`config.mk`:
```
export PLATFORM = ihp-sg13g2
export DESIGN_NAME = puf_ro_counter
export DESIGN_NICKNAME = d
export VERILOG_FILES = /design/src/rtl/puf_ro_counter.sv
export SDC_FILE = /design/constraint.sdc
export NUM_CORES = 1
export LEC_CHECK = 0
export BUFFER_PORTS_ARGS = -buffer_cell sg13g2_buf_4
export CORE_MARGIN = 25
export CORE_UTILIZATION = 35
export DETAILED_ROUTE_END_ITERATION = 6
export PLACE_DENSITY_LB_ADDON = 0.3
export SYNTH_ARGS = -nofsm -noshare
export SYNTH_HDL_FRONTEND = slang
export SYNTH_SLANG_ARGS = --single-unit
```
`constraint.sdc`:
```
create_clock -name i_clk -period 2.3 [get_ports i_clk]
set_input_delay 0.46 -clock i_clk [delete_from_list [all_inputs] [get_ports i_clk]]
set_output_delay 0.46 -clock i_clk [all_outputs]
set_load 0.02 [all_outputs]
```
`src/rtl/puf_ro_counter.sv`:
```
// puf_ro_counter: measures a pair of ring oscillators over a programmable window
// and turns the comparison of their edge counts into one PUF response bit.
//
// Optional build macro: PUF_RO_CNT_DIFF_EN adds o_diff = cnt_a - cnt_b (signed).
//
// Ports:
//   i_clk, i_rst_n         clock, asynchronous active-low reset
//   i_start                measurement request (only honoured in IDLE)
//   i_win_len[WIN_W]       count window in i_clk cycles (0 behaves as 1)
//   i_ro_a, i_ro_b         oscillator outputs, asynchronous to i_clk
//   o_en_a, o_en_b         oscillator enables
//   o_busy                 measurement in progress (start through DONE cycle)
//   o_done                 one-cycle pulse, results valid
//   o_resp, o_tie          cnt_a > cnt_b, cnt_a == cnt_b
//   o_cnt_a, o_cnt_b       final edge counts, held until the next start
//   o_diff[CNT_W+1]        (PUF_RO_CNT_DIFF_EN only) cnt_a - cnt_b
module puf_ro_counter #(
  parameter int unsigned CNT_W       = 16,
  parameter int unsigned WIN_W       = 16,
  parameter int unsigned SYNC_STAGES = 2
) (
  input  logic             i_clk,
  input  logic             i_rst_n,
  input  logic             i_start,
  input  logic [WIN_W-1:0] i_win_len,
  input  logic             i_ro_a,
  input  logic             i_ro_b,
  output logic             o_en_a,
  output logic             o_en_b,
  output logic             o_busy,
  output logic             o_done,
  output logic             o_resp,
  output logic             o_tie,
`ifdef PUF_RO_CNT_DIFF_EN
  output logic [CNT_W:0]   o_diff,
`endif
  output logic [CNT_W-1:0] o_cnt_a,
  output logic [CNT_W-1:0] o_cnt_b
);

  localparam int unsigned ARM_W = $clog2(SYNC_STAGES + 2);
  localparam logic [ARM_W-1:0] ARM_LAST = ARM_W'(SYNC_STAGES);

  typedef enum logic [1:0] {
    ST_IDLE  = 2'd0,
    ST_ARM   = 2'd1,
    ST_COUNT = 2'd2,
    ST_DONE  = 2'd3
  } state_e;

  state_e                 state_q;
  logic [SYNC_STAGES-1:0] sync_a_q, sync_b_q;
  logic                   prev_a_q, prev_b_q;
  logic [CNT_W-1:0]       cnt_a_q, cnt_b_q;
  logic [CNT_W-1:0]       cnt_a_d, cnt_b_d;
  logic [WIN_W-1:0]       win_q, win_cnt_q, win_d;
  logic [ARM_W-1:0]       arm_cnt_q;
  logic                   en_q, busy_q, done_q, resp_q, tie_q;
  logic [CNT_W-1:0]       res_a_q, res_b_q;
  logic                   rise_a, rise_b, win_last;
`ifdef PUF_RO_CNT_DIFF_EN
  logic [CNT_W:0]         diff_q;
`endif

  // Synchronisers and previous-value registers for rising-edge detection
  always_ff @(posedge i_clk or negedge i_rst_n) begin
    if (!i_rst_n) begin
      sync_a_q <= '0;
      sync_b_q <= '0;
      prev_a_q <= 1'b0;
      prev_b_q <= 1'b0;
    end else begin
      sync_a_q <= {sync_a_q[SYNC_STAGES-2:0], i_ro_a};
      sync_b_q <= {sync_b_q[SYNC_STAGES-2:0], i_ro_b};
      prev_a_q <= sync_a_q[SYNC_STAGES-1];
      prev_b_q <= sync_b_q[SYNC_STAGES-1];
    end
  end

  // Edge detect, saturating increments, effective window and last-window-cycle flag
  always_comb begin
    rise_a   = sync_a_q[SYNC_STAGES-1] & ~prev_a_q;
    rise_b   = sync_b_q[SYNC_STAGES-1] & ~prev_b_q;
    cnt_a_d  = (rise_a && (cnt_a_q != '1)) ? cnt_a_q + CNT_W'(1) : cnt_a_q;
    cnt_b_d  = (rise_b && (cnt_b_q != '1)) ? cnt_b_q + CNT_W'(1) : cnt_b_q;
    win_d    = (i_win_len == '0) ? WIN_W'(1) : i_win_len;
    win_last = (win_cnt_q == win_q - WIN_W'(1));
  end

  // Measurement FSM. COUNT spends W cycles counting with the enables up, then one
  // drain cycle with the enables down so the last counted edge has settled into
  // the counters before the results are captured on entry to DONE.
  always_ff @(posedge i_clk or negedge i_rst_n) begin
    if (!i_rst_n) begin
      state_q   <= ST_IDLE;
      cnt_a_q   <= '0;
      cnt_b_q   <= '0;
      win_q     <= '0;
      win_cnt_q <= '0;
      arm_cnt_q <= '0;
      en_q      <= 1'b0;
      busy_q    <= 1'b0;
      done_q    <= 1'b0;
      resp_q    <= 1'b0;
      tie_q     <= 1'b0;
      res_a_q   <= '0;
      res_b_q   <= '0;
`ifdef PUF_RO_CNT_DIFF_EN
      diff_q    <= '0;
`endif
    end else begin
      case (state_q)
        ST_IDLE: begin
          if (i_start) begin
            state_q   <= ST_ARM;
            win_q     <= win_d;
            cnt_a_q   <= '0;
            cnt_b_q   <= '0;
            arm_cnt_q <= '0;
            en_q      <= 1'b1;
            busy_q    <= 1'b1;
            res_a_q   <= '0;
            res_b_q   <= '0;
            resp_q    <= 1'b0;
            tie_q     <= 1'b0;
`ifdef PUF_RO_CNT_DIFF_EN
            diff_q    <= '0;
`endif
          end
        end
        ST_ARM: begin
          if (arm_cnt_q == ARM_LAST) begin
            state_q   <= ST_COUNT;
            win_cnt_q <= '0;
          end else begin
            arm_cnt_q <= arm_cnt_q + ARM_W'(1);
          end
        end
        ST_COUNT: begin
          if (en_q) begin
            cnt_a_q   <= cnt_a_d;
            cnt_b_q   <= cnt_b_d;
            win_cnt_q <= win_cnt_q + WIN_W'(1);
            if (win_last) en_q <= 1'b0;
          end else begin
            state_q <= ST_DONE;
            done_q  <= 1'b1;
            res_a_q <= cnt_a_q;
            res_b_q <= cnt_b_q;
            resp_q  <= (cnt_a_q > cnt_b_q);
            tie_q   <= (cnt_a_q == cnt_b_q);
`ifdef PUF_RO_CNT_DIFF_EN
            diff_q  <= {1'b0, cnt_a_q} - {1'b0, cnt_b_q};
`endif
          end
        end
        ST_DONE: begin
          state_q <= ST_IDLE;
          done_q  <= 1'b0;
          busy_q  <= 1'b0;
        end
        default: state_q <= ST_IDLE;
      endcase
    end
  end

  assign o_en_a  = en_q;
  assign o_en_b  = en_q;
  assign o_busy  = busy_q;
  assign o_done  = done_q;
  assign o_resp  = resp_q;
  assign o_tie   = tie_q;
  assign o_cnt_a = res_a_q;
  assign o_cnt_b = res_b_q;
`ifdef PUF_RO_CNT_DIFF_EN
  assign o_diff  = diff_q;
`endif

endmodule
```
# Word-level counts from Yosys, hierarchy flattened
# Cells that the tools add are included.
# word_totals
regBits	111
latch_bits	0
ramBits	0
romBits	0
in_bits	21
out_inout_bits	38
wordCells	95
memories	0
# op_classes
n_addsub	5
mul	0
div_mod_pow	0
magnitude_cmp	1
eq_ne	15
n_shift	0
muxes	34
bitwise	4
n_reduce_logical	19
# op_table
cell	n
$mux 16	10
$pmux 16 s2	5
$add 16x1->16 const B	3
$eq 16x16->1	2
$ne 16x16->1 const B	2
$gt 16x16->1	1
$logic_not 16->1	1
$sub 16x1->16 const B	1
$ne 2x2->1 const B	7
$reduce_and 3->1	4
$mux 2	5
$pmux 1 s2	5
$reduce_bool 2->1	5
$pmux 2 s4	1
$reduce_and 2->1	4
$reduce_and 4->1	2
$mux 1	7
$eq 2x2->1 const B	3
$pmux 2 s2	1
$add 2x1->2 const B	1
$and 1x1->1	2
$eq 2x1->1 const B	1
$logic_and 1x1->1	2
$logic_not 2->1	1
$not 1->1	2

# Longest topological paths before layout
# Gate-level depths: netlist of run 1.
# depth
depth_word	6
ltp_mapped	11
ltp_nobuf	7

# Worst setup path after synthesis of run 1
# OpenSTA, ideal clock, no wires.
# synth_path
kind	register -> register
start	register win_q[0]
end	register en_q (netlist: o_en_a)
arrival_ps	1418
required_ps	2173
path_slack_ps	755
stages_incl_launch_ff	10
n_path_buf	2
period_less_slack_ps	1545
path_cell_list	dfrbpq_1 > buf_8 > nor4_2 > nand3b_1 > or3_1 > buf_4 > nor4_2 > mux2_2 > nor4_2 > a21oi_2
# synth_between
elab_chain_cells	5
# synth_rtl
item	line	source
from (decl)	56	logic [WIN_W-1:0] win_q, win_cnt_q, win_d;
from (signal assigned)	116	win_q <= win_d;
$sub 16x1->16	87	win_last = (win_cnt_q == win_q - WIN_W'(1));
$eq 16x16->1	87	
$mux 1	144	if (win_last) en_q <= 1'b0;
$mux 1	140	if (en_q) begin
$pmux 1 s2	112	case (state_q)
to (signal assigned)	101	en_q <= 1'b0;
to (signal assigned)	120	en_q <= 1'b1;
to (signal assigned)	144	
to (decl)	58	logic en_q, busy_q, done_q, resp_q, tie_q;
# No other way between the ends.
# A chain may end at the register's enable or synchronous reset.

# Worst setup path in the final report of run 1
# layout_path
start	register cnt_a_q[3]
end	register cnt_a_q[3]
# layout_between
elab_chain_cells	4
elab_cells_between_ends	8
classes_between	add/sub: 1; eq/ne: 2; mux: 3; reduce/logical: 2
# layout_rtl
item	line	source
from (decl)	54	logic [CNT_W-1:0] cnt_a_q, cnt_b_q;
from (signal assigned)	141	cnt_a_q <= cnt_a_d;
$add 16x1->16 / $ne 16x16->1 (equally long branches)	84	cnt_a_d = (rise_a && (cnt_a_q != '1)) ? cnt_a_q + CNT_W'(1) : cnt_a_q;
$mux 16 / $logic_and 1x1->1 (equally long branches)	84	
$mux 16 / $ne 2x2->1 (equally long branches)	-	
$pmux 16 s2 / $reduce_and 4->1 (equally long branches)	-	
# Parallel ways exist; a longest one is shown, timed or not. The select of a mux whose other input is x is not followed.

==> results_dict.tcl, run 1 <==
set metrics [dict create \
    die_area_um2 50450 \
    criticalPathCategory "register to register" \
    arrival_ns 2.00 \
    hold_path_depth 0 \
    hp-start "sync_b_q[0]$_DFF_PN0_" \
    clock_sinks 111 \
    tap_cells 0 \
    synth_top_cell_area_share_pct 50.96 \
    synth_top_cell_by_area "dfrbpq_1" \
    crit_path_end_kind "register" \
    crit_start "cnt_a_q[3]$_DFFE_PN0P_" \
    mostFrequentLayoutCells "111 x dfrbpq_1, 64 x o21ai_1, 59 x buf_4" \
    overflow 0 \
    layout_min_cycle_time_ns 1.822 \
    grt_max_degree 17 \
    routed_wirelength_um 19180 \
    clk_pin_slew_ns 0.03 \
    fin_tns_setup_ns 0 \
    synth_seq_cells 111 \
    coreArea_um2 29560 \
    timing.final.crit_share_pct 79.22 \
    dieWidth_um 224.6 \
    p_leak_nw 1168 \
    hold_viol 0 \
    reg2reg_to "cnt_a_q[3]$_DFFE_PN0P_" \
    drv_fanout 1 \
    antenna_found_initial 0 \
    syn_nets 658 \
    stdcell_count 704 \
    num_rows 45 \
    insertion_delay_ns 0.30 \
    hp-class "register to register" \
    postCtsSetupRepairBufs 0 \
    rrSetupSlack_ns 0.48 \
    muxShareOfSynthArea_pct 3.588 \
    yosysSeqAreaShare_pct 50.96 \
    grt_pass1_wl_um 30390 \
    clock_path_buffers 2 \
    dp.final_hpwl_um 15120 \
    maxCapViolations 0 \
    timing.fmax_ghz 0.5488 \
    io_buffers 58 \
    relSlewSlack_pct 84.32 \
    synth_flop_cell "dfrbpq_1" \
    power_density_nw_per_um2 470.0 \
    vias 4554 \
    layout_commonest_cell "dfrbpq_1" \
    ys_warn_count 1 \
    cts_tree "done" \
    status "finished, violations left" \
    final_nets 726 \
    wl_per_cell_um 27.24 \
    cp-start-kind "register" \
    hold_end "sync_b_q[1]$_DFF_PN0_" \
    vias_per_cell 6.469 \
    reg2reg_from "cnt_a_q[3]$_DFFE_PN0P_" \
    final_cell_area_um2 12010 \
    tightest_slew_ns 0.3931 \
    numCtsBuffers 17 \
    initial_core_util_pct 36.11 \
    rsz0062_at_grt "no" \
    failed_checks "max-fanout violations" \
    ctsHtreeMaxLevel 4 \
    syn-cell-area_um2 10670 \
    slew_violations 0 \
    path_max_fanout 8 \
    synth-simple-area-share_pct 17.68 \
    synth_comb_area_leader "simple AND/OR/NAND/NOR gates" \
    rr_worst_depth 8 \
    synth_compound_area_share_pct 13.71 \
    detail-route-antenna-nets 0 \
    root_buffer "buf_8" \
    drive_above_1_share_pct 13.92 \
    post_synth.cell_area_avg_um2 16.75 \
    finalSetupViolCount 0 \
    ir_worst_vdd_mv 13.19 \
    final_util_pct 40.62 \
    grt_pass1_vias 4566 \
    grt_usage_pct 5.139 \
    firstDrtPassIters 4 \
    syn_to_final_growth_pct 12.50 \
    pin_count 59 \
    ys_top_cells_by_area "dfrbpq_1 51%, o21ai_1 5.4%, a22oi_1 4.0%, nor2_1 3.7%, mux2_1 3.4%" \
    required_ns 2.48 \
    dp_slack_ns 0.5006 \
    diodes 0 \
    fp.dieH_um 224.6 \
    globalplace.congestion 0.4900 \
    place_area_um2 11250 \
    cts_resized 0 \
    ys_types 35 \
    first_iter_violations 236 \
    synthCells 637 \
    dp_cells 686 \
    synth-xor-area-share_pct 5.033 \
    finClkSkew_ns 0.003668 \
    drc 0 \
    setup_slack_ns 0.4779 \
    ctsHoldBuffers 0 \
]
## synth_stat cells, drive strengths merged, types with 2 or more instances
library cell / instances
a21o: 4
a21oi: 32
a221oi: 7
a22oi: 39
and2: 13
and3: 4
and4: 4
buf: 61
dfrbpq: 111
inv: 56
mux2: 21
nand2: 33
nand2b: 16
nand3: 22
nand3b: 6
nand4: 12
nor2: 57
nor2b: 10
nor3: 13
nor4: 12
o21ai: 64
or3: 2
xnor2: 18
xor2: 19
## per-stage QoR
stage	power (mW)	hold WS [ns]
floorplan	3.896	0.1836
global placement	4.080	0.1866
detailed placement	4.110	0.1864
CTS	5.697	0.1950
global route	5.878	0.2008
finish	5.643	0.1937
## sequential cells by signal, summed over array words and instances (netlist names)
signal	cells
sync_a_q	2
state_q	2
cnt_a_q	16
o_busy	1
o_done	1
arm_cnt_q	2
prev_b_q	1
o_cnt_a	16
o_tie	1
cnt_b_q	16
o_en_a	1
prev_a_q	1
win_cnt_q	16
sync_b_q	2
o_cnt_b	16
o_resp	1
win_q	16
## final cells by class
class | count | area (um2)
Timing Repair Buffer | 110 | 1237
Sequential cell | 111 | 5438
Clock inverter | 1 | 5.443
Inverter | 56 | 304.8
Fill cell | 1805 | 17550
Clock buffer | 17 | 749.3
Multi-Input combinational cell | 409 | 4271
## logic make-up (layout without fill, tap and decap cells)
group	count (synthesis)	count (layout)
AND/OR/NAND/NOR	205	205
multiplexers	21	21
buffers and inverters	117	184
XOR/XNOR	37	37
flip-flops	111	111
AO/OA/AOI/OAI	146	146
## power by group
| group | total, mW | switching (mW) | internal [mW] |
|---|---|---|---|
| Clock | 1.57 | 0.523 | 1.04 |
| Sequential | 3.14 | 0.196 | 2.95 |
| Combinational | 0.933 | 0.484 | 0.449 |
## worst max-delay path: stages, from the launching register on
cell and delay (ns):
dfrbpq_1 0.27, nand4_1 0.22, nor4_2 0.29, nand3_1 0.18, o21ai_1 0.31, nor2_2 0.13
buf_1 0.16, nand3_1 0.07, o21ai_1 0.06
## worst max path at each step
stage | endpoint | slack, ns
global route | cnt_a_q[3]$_DFFE_PN0P_ | 0.32
CTS | cnt_a_q[3]$_DFFE_PN0P_ | 0.49
detailed placement | cnt_a_q[3]$_DFFE_PN0P_ | 0.50
global placement | cnt_a_q[6]$_DFFE_PN0P_ | 0.62
floorplan | o_en_a$_DFFE_PN0P_ | 0.75
finish | cnt_a_q[3]$_DFFE_PN0P_ | 0.48
## routing by layer
layer | up-vias | wire length [um] | global-route usage, %
Metal5 | - | 63 | 0
Metal4 | 4 | 1050 | 0.03426
Metal3 | 124 | 8362 | 8.146
Metal2 | 2036 | 9702 | 12.87
Metal1 | 2390 | - | -
No activity file was read; power rests on OpenSTA's default activity.
==> inputs of run 2 (changes only) <==
==> constraint.sdc (replaced) <==
create_clock -name i_clk -period 1.9 [get_ports i_clk]
set_input_delay 0.38 -clock i_clk [delete_from_list [all_inputs] [get_ports i_clk]]
set_output_delay 0.38 -clock i_clk [all_outputs]
set_load 0.02 [all_outputs]
==> run 2 against run 1 <==
  * The run still ends with max-fanout violations unresolved
  * Routed wire length increased by 0.86%
  * Final cell count increased by 1.4%
  * Clock power increased by 21%
  * Combinational power increased by 26%
  * Clock skew increased by 0.0015 ns
  * Core utilization increased by 0.24 points
  * Die area unchanged
  * Largest power group unchanged
==> results_dict.tcl, run 2 (synthesis results as in run 1) <==
set metrics [dict create \
    status "finished, violations left" \
    failed_checks "max-fanout violations" \
    cp_top_family "simple AND/OR/NAND/NOR gates" \
    grt_pass1_wl_um 30960 \
    finalSetupViolCount 0 \
    max_stage_delay_ns 0.27 \
    fin_tns_setup_ns 0 \
    vias_per_cell 6.426 \
    numCtsBuffers 17 \
    root_buffer "buf_8" \
    hp-class "input pin to register" \
    tightest_slew_ns 0.2756 \
    pin_count 59 \
    grt_usage_pct 5.234 \
    layout_min_cycle_time_ns 1.656 \
    cts_resized 0 \
    diodes 0 \
    insertion_delay_ns 0.30 \
    clk_pin_slew_ns 0.03 \
    p_total_mw 6.878 \
    rsz0062_at_grt "no" \
    required_ns 2.08 \
    grt_max_degree 17 \
    relSlewSlack_pct 89.01 \
    path_max_fanout 8 \
    cpMaxStageDelayCell "dfrbpq_1" \
    timing.fmax_ghz 0.6038 \
    wl_per_cell_um 27.09 \
    drive_above_1_share_pct 13.59 \
    mostFrequentLayoutCells "111 x dfrbpq_1, 64 x o21ai_1, 59 x buf_4" \
    fp.dieH_um 224.6 \
    power_density_nw_per_um2 569.5 \
    vias 4588 \
    clock_path_buffers 2 \
    slew_violations 0 \
    antenna_found_initial 0 \
    critPathMostFrequentCell "o21ai_1" \
    maxCapViolations 0 \
    crit_buf_inv 2 \
    first_iter_violations 194 \
    io_buffers 58 \
    finClkSkew_ns 0.005152 \
    arrival_ns 1.84 \
    detail-route-antenna-nets 0 \
    layout_commonest_cell "dfrbpq_1" \
    hold_viol 0 \
    crit_chain "nand4_1 > nor4_2 > nand3_1 > o21ai_1 > buf_1 > buf_1 > o21ai_1 > o21ai_1" \
    ctsHtreeMaxLevel 4 \
    cts_tree "done" \
    criticalPathCategory "register to register" \
    final_nets 736 \
    tap_cells 0 \
    crit_path_end_kind "register" \
    num_rows 45 \
    postCtsSetupRepairBufs 0 \
    dp.final_hpwl_um 15200 \
    drv_fanout 1 \
    timing.final.crit_share_pct 87.17 \
    clock_sinks 111 \
    ir_worst_vdd_mv 6.307 \
    routed_wirelength_um 19340 \
    syn_to_final_growth_pct 13.16 \
    globalplace.congestion 0.4904 \
    grt_pass1_vias 4710 \
    die_area_um2 50450 \
    firstDrtPassIters 4 \
    coreArea_um2 29560 \
    ctsHoldBuffers 0 \
    p_leak_nw 1164 \
    drc 0 \
    dieWidth_um 224.6 \
    initial_core_util_pct 36.11 \
    overflow 0 \
    cp-start-kind "register" \
]
==> run 2: layout make-up <==
type,instances,area (um2)
clock buffers,17,749.3
clock inverters,1,5.443
fillers,1796,17480
inverters,56,304.8
multi-input cells,409,4271
flip-flops and latches,111,5438
repair buffers,120,1308
==> run 2: worst register-to-register path, stage by stage (launching register included) <==
cell      delay [ns]
dfrbpq_1        0.27
nand4_1         0.21
nor4_2          0.19
nand3_1         0.15
o21ai_1         0.20
buf_1           0.17
buf_1           0.19
o21ai_1         0.11
o21ai_1         0.04
==> run 2: layer usage <==
layer	global-route usage (%)	up-vias	routed length [um]
Metal5	0	-	11
Metal1	-	2413	-
Metal2	13.10	2078	10380
Metal3	8.280	95	8515
Metal4	0.05995	2	437
==> run 2: final timing paths <==
kind,endpoint,startpoint,slack [ns],cells past startpoint
worst max register to register,cnt_a_q[4]$_DFFE_PN0P_,cnt_a_q[3]$_DFFE_PN0P_,0.24,8
worst max-delay path,cnt_a_q[4]$_DFFE_PN0P_,cnt_a_q[3]$_DFFE_PN0P_,0.24,8
worst min register to register,sync_a_q[1]$_DFF_PN0_,sync_a_q[0]$_DFF_PN0_,0.19,0
min in group asynchronous,win_q[5]$_DFFE_PN0P_,i_rst_n,0.30,1
max in group asynchronous,o_tie$_DFFE_PN0P_,i_rst_n,1.05,4
worst min-delay path,sync_b_q[0]$_DFF_PN0_,i_ro_b,0.17,1
==> run 2: power breakdown <==
group,switching (mW),internal [mW]
Sequential,0.228,3.57
Combinational,0.623,0.560
Clock,0.637,1.26
Total,1.49,5.39
==> run 2: per-stage QoR <==
| stage | instance area [um2] | hold WS [ns] | util, % | setup WS, ns | instances |
|---|---|---|---|---|---|
| after floorplan | 10670 | 0.1836 | - | 0.3548 | 637 |
| after global placement | 11320 | 0.1877 | 38.31 | 0.3050 | 696 |
| after detailed placement | 11320 | 0.1859 | 38.31 | 0.2598 | 696 |
| after CTS | 12080 | 0.1478 | 40.86 | 0.2558 | 714 |
| after global routing | 12080 | 0.1415 | 40.86 | 0.06656 | 714 |
| final | 12080 | 0.1690 | 40.86 | 0.2437 | 714 |
==> inputs of run 3 (changes only) <==
--- a/config.mk
+++ b/config.mk
@@ -7,7 +7,7 @@
 export LEC_CHECK = 0
 export BUFFER_PORTS_ARGS = -buffer_cell sg13g2_buf_4
 export CORE_MARGIN = 25
-export CORE_UTILIZATION = 35
+export CORE_UTILIZATION = 55
 export DETAILED_ROUTE_END_ITERATION = 6
 export PLACE_DENSITY_LB_ADDON = 0.3
 export SYNTH_ARGS = -nofsm -noshare
==> constraint.sdc (replaced) <==
create_clock -name i_clk -period 2 [get_ports i_clk]
set_input_delay 0.4 -clock i_clk [delete_from_list [all_inputs] [get_ports i_clk]]
set_output_delay 0.4 -clock i_clk [all_outputs]
set_load 0.02 [all_outputs]
==> run 3 against run 2 <==
  * The run still ends with max-fanout violations unresolved
  * Maximum frequency down 6.2%
  * Clock skew is 0.0056 ns higher
  * Total power decreased by 5.5%
  * Die area decreased by 29%
  * Largest power group unchanged
  * Highest routed layer unchanged
  * Routed wire length down 2.9%
  * Clock-buffer cell count unchanged
  * First-iteration DRC count rose by 63%
==> results_dict.tcl, run 3 (synthesis results as in run 1) <==
set metrics [dict create \
    globalplace.congestion 0.4977 \
    relSlewSlack_pct 89.28 \
    insertion_delay_ns 0.30 \
    cts_resized 0 \
    drc 0 \
    numCtsBuffers 17 \
    clock_path_buffers 2 \
    setup_slack_ns 0.2351 \
    drv_fanout 1 \
    n_fill_cell 914 \
    overflow 0 \
    power_frac_seq_pct 55.7 \
    power_density_nw_per_um2 541.6 \
    rsz0062_at_grt "no" \
    tap_cells 0 \
    fin_tns_setup_ns 0 \
    slew_violations 0 \
    max_stage_delay_ns 0.27 \
    crit_chain "nand4_1 > nor4_2 > nand3_1 > o21ai_1 > buf_1 > buf_1 > o21ai_1 > o21ai_1" \
    ctsHoldBuffers 0 \
    grtUsagemetal4_pct 0.08633 \
    timing.fmax_ghz 0.5666 \
    grt_pass1_wl_um 30450 \
    dp_slack_ns 0.2740 \
    multiInputGateArea_um2 4271 \
    hold_viol 0 \
    grt_use_metal2_pct 17.18 \
    pin_count 59 \
    clock_sinks 111 \
    cpMaxStageDelayCell "dfrbpq_1" \
    status "finished, violations left" \
    swShare_pct 21.48 \
    finClkSkew_ns 0.01077 \
    regArea_um2 5438 \
    dp_cells 687 \
    wl_per_cell_um 26.63 \
    diodes 0 \
    arrival_ns 1.93 \
    p_total_mw 6.498 \
    mostFrequentLayoutCells "111 x dfrbpq_1, 64 x o21ai_1, 58 x buf_4" \
    criticalPathCategory "register to register" \
    vias_per_cell 6.573 \
    p_clk_share_pct 27.6 \
    layout_min_cycle_time_ns 1.765 \
    die_area_um2 35830 \
    first_iter_violations 316 \
    final_nets 727 \
    p_switching_mw 1.396 \
    p_int_mw 5.102 \
    finalSetupViolCount 0 \
    syn_to_final_growth_pct 12.43 \
    path_max_fanout 8 \
    cts_tree "done" \
    ctsHtreeMaxLevel 4 \
    cp-start-kind "register" \
    postCtsSetupRepairBufs 0 \
    antenna_found_initial 0 \
    root_buffer "buf_8" \
    maxCapViolations 0 \
    top_usage_layer "Metal2" \
    crit_buf_inv 2 \
    dp.final_hpwl_um 14530 \
    dieWidth_um 189.3 \
    p_comb_share_pct 16.7 \
    gr-usage-metal3_pct 11.95 \
    grt_usage_pct 7.168 \
    initial_core_util_pct 56.54 \
    tightest_slew_ns 0.2687 \
    vias 4634 \
    p_leak_nw 513.8 \
    critPathMostFrequentCell "o21ai_1" \
    grt_pass1_vias 4688 \
    detail-route-antenna-nets 0 \
    crit_path_end_kind "register" \
    cp_top_family "simple AND/OR/NAND/NOR gates" \
    ir_worst_vdd_mv 19.96 \
    timing.final.crit_share_pct 88.24 \
    hp-class "register to register" \
    num_rows 36 \
    routed_wirelength_um 18770 \
    stdcell_count 705 \
    firstDrtPassIters 5 \
    coreArea_um2 18880 \
    grt_max_degree 17 \
    layout_commonest_cell "dfrbpq_1" \
    io_buffers 58 \
    failed_checks "max-fanout violations" \
    clk_pin_slew_ns 0.03 \
    required_ns 2.17 \
    drive_above_1_share_pct 13.19 \
    fp.dieH_um 189.3 \
]
-- run 3: changes by cell type in the layout (fill, tap and decap cells not counted), sizes merged --
cell  change
buf       -9
-- run 3: worst reg2reg max path, stage delays in order (launching register included) --
cell and delay, ns:
dfrbpq_1 0.27, nand4_1 0.20, nor4_2 0.26, nand3_1 0.16, o21ai_1 0.20, buf_1 0.17
buf_1 0.20, o21ai_1 0.13, o21ai_1 0.05
-- run 3: final cells by class --
class	count	share of cell area [%]
clock buffers	17	6.245
flip-flops and latches	111	45.32
repair buffers	111	10.25
clock inverters	1	0.04537
inverters	56	2.540
multi-input cells	409	35.60
-- run 3: power by group through the flow --
stage / clock network [mW] / logic [mW] / registers (mW)
CTS: 1.82 / 1.08 / 3.62
global placement: 0 / 1.03 / 3.63
global route: 1.90 / 1.20 / 3.66
detailed placement: 0 / 1.07 / 3.65
floorplan: 0 / 0.948 / 3.53
finish: 1.79 / 1.09 / 3.62
-- run 3: per-layer routing --
layer,part of all wire [%],wire (um)
Metal2,50,9404
Metal3,46,8700
Metal4,3.5,663
Metal5,0.032,6
-- run 3: through the flow --
stage / hold WS, ns / util [%] / cell area [um2]
2_1_floorplan: 0.1836 / - / 10670
3_3_place_gp: 0.1851 / 59.56 / 11240
3_5_place_dp: 0.1842 / 59.56 / 11240
4_1_cts: 0.1758 / 63.56 / 12000
5_1_grt: 0.1752 / 63.56 / 12000
6_report: 0.1922 / 63.56 / 12000
-- run 3: worst paths after layout --
kind / from / end / slack, ns / cells after the start
setup / recovery: cnt_a_q[3]$_DFFE_PN0P_ / cnt_a_q[4]$_DFFE_PN0P_ / 0.24 / 8
hold / removal: sync_b_q[0]$_DFF_PN0_ / sync_b_q[1]$_DFF_PN0_ / 0.19 / 0
setup reg to reg: cnt_a_q[3]$_DFFE_PN0P_ / cnt_a_q[4]$_DFFE_PN0P_ / 0.24 / 8
hold reg to reg: sync_b_q[0]$_DFF_PN0_ / sync_b_q[1]$_DFF_PN0_ / 0.19 / 0
max in group asynchronous: i_rst_n / arm_cnt_q[1]$_DFFE_PN0P_ / 1.12 / 3
min in group asynchronous: i_rst_n / cnt_b_q[15]$_DFFE_PN0P_ / 0.32 / 1
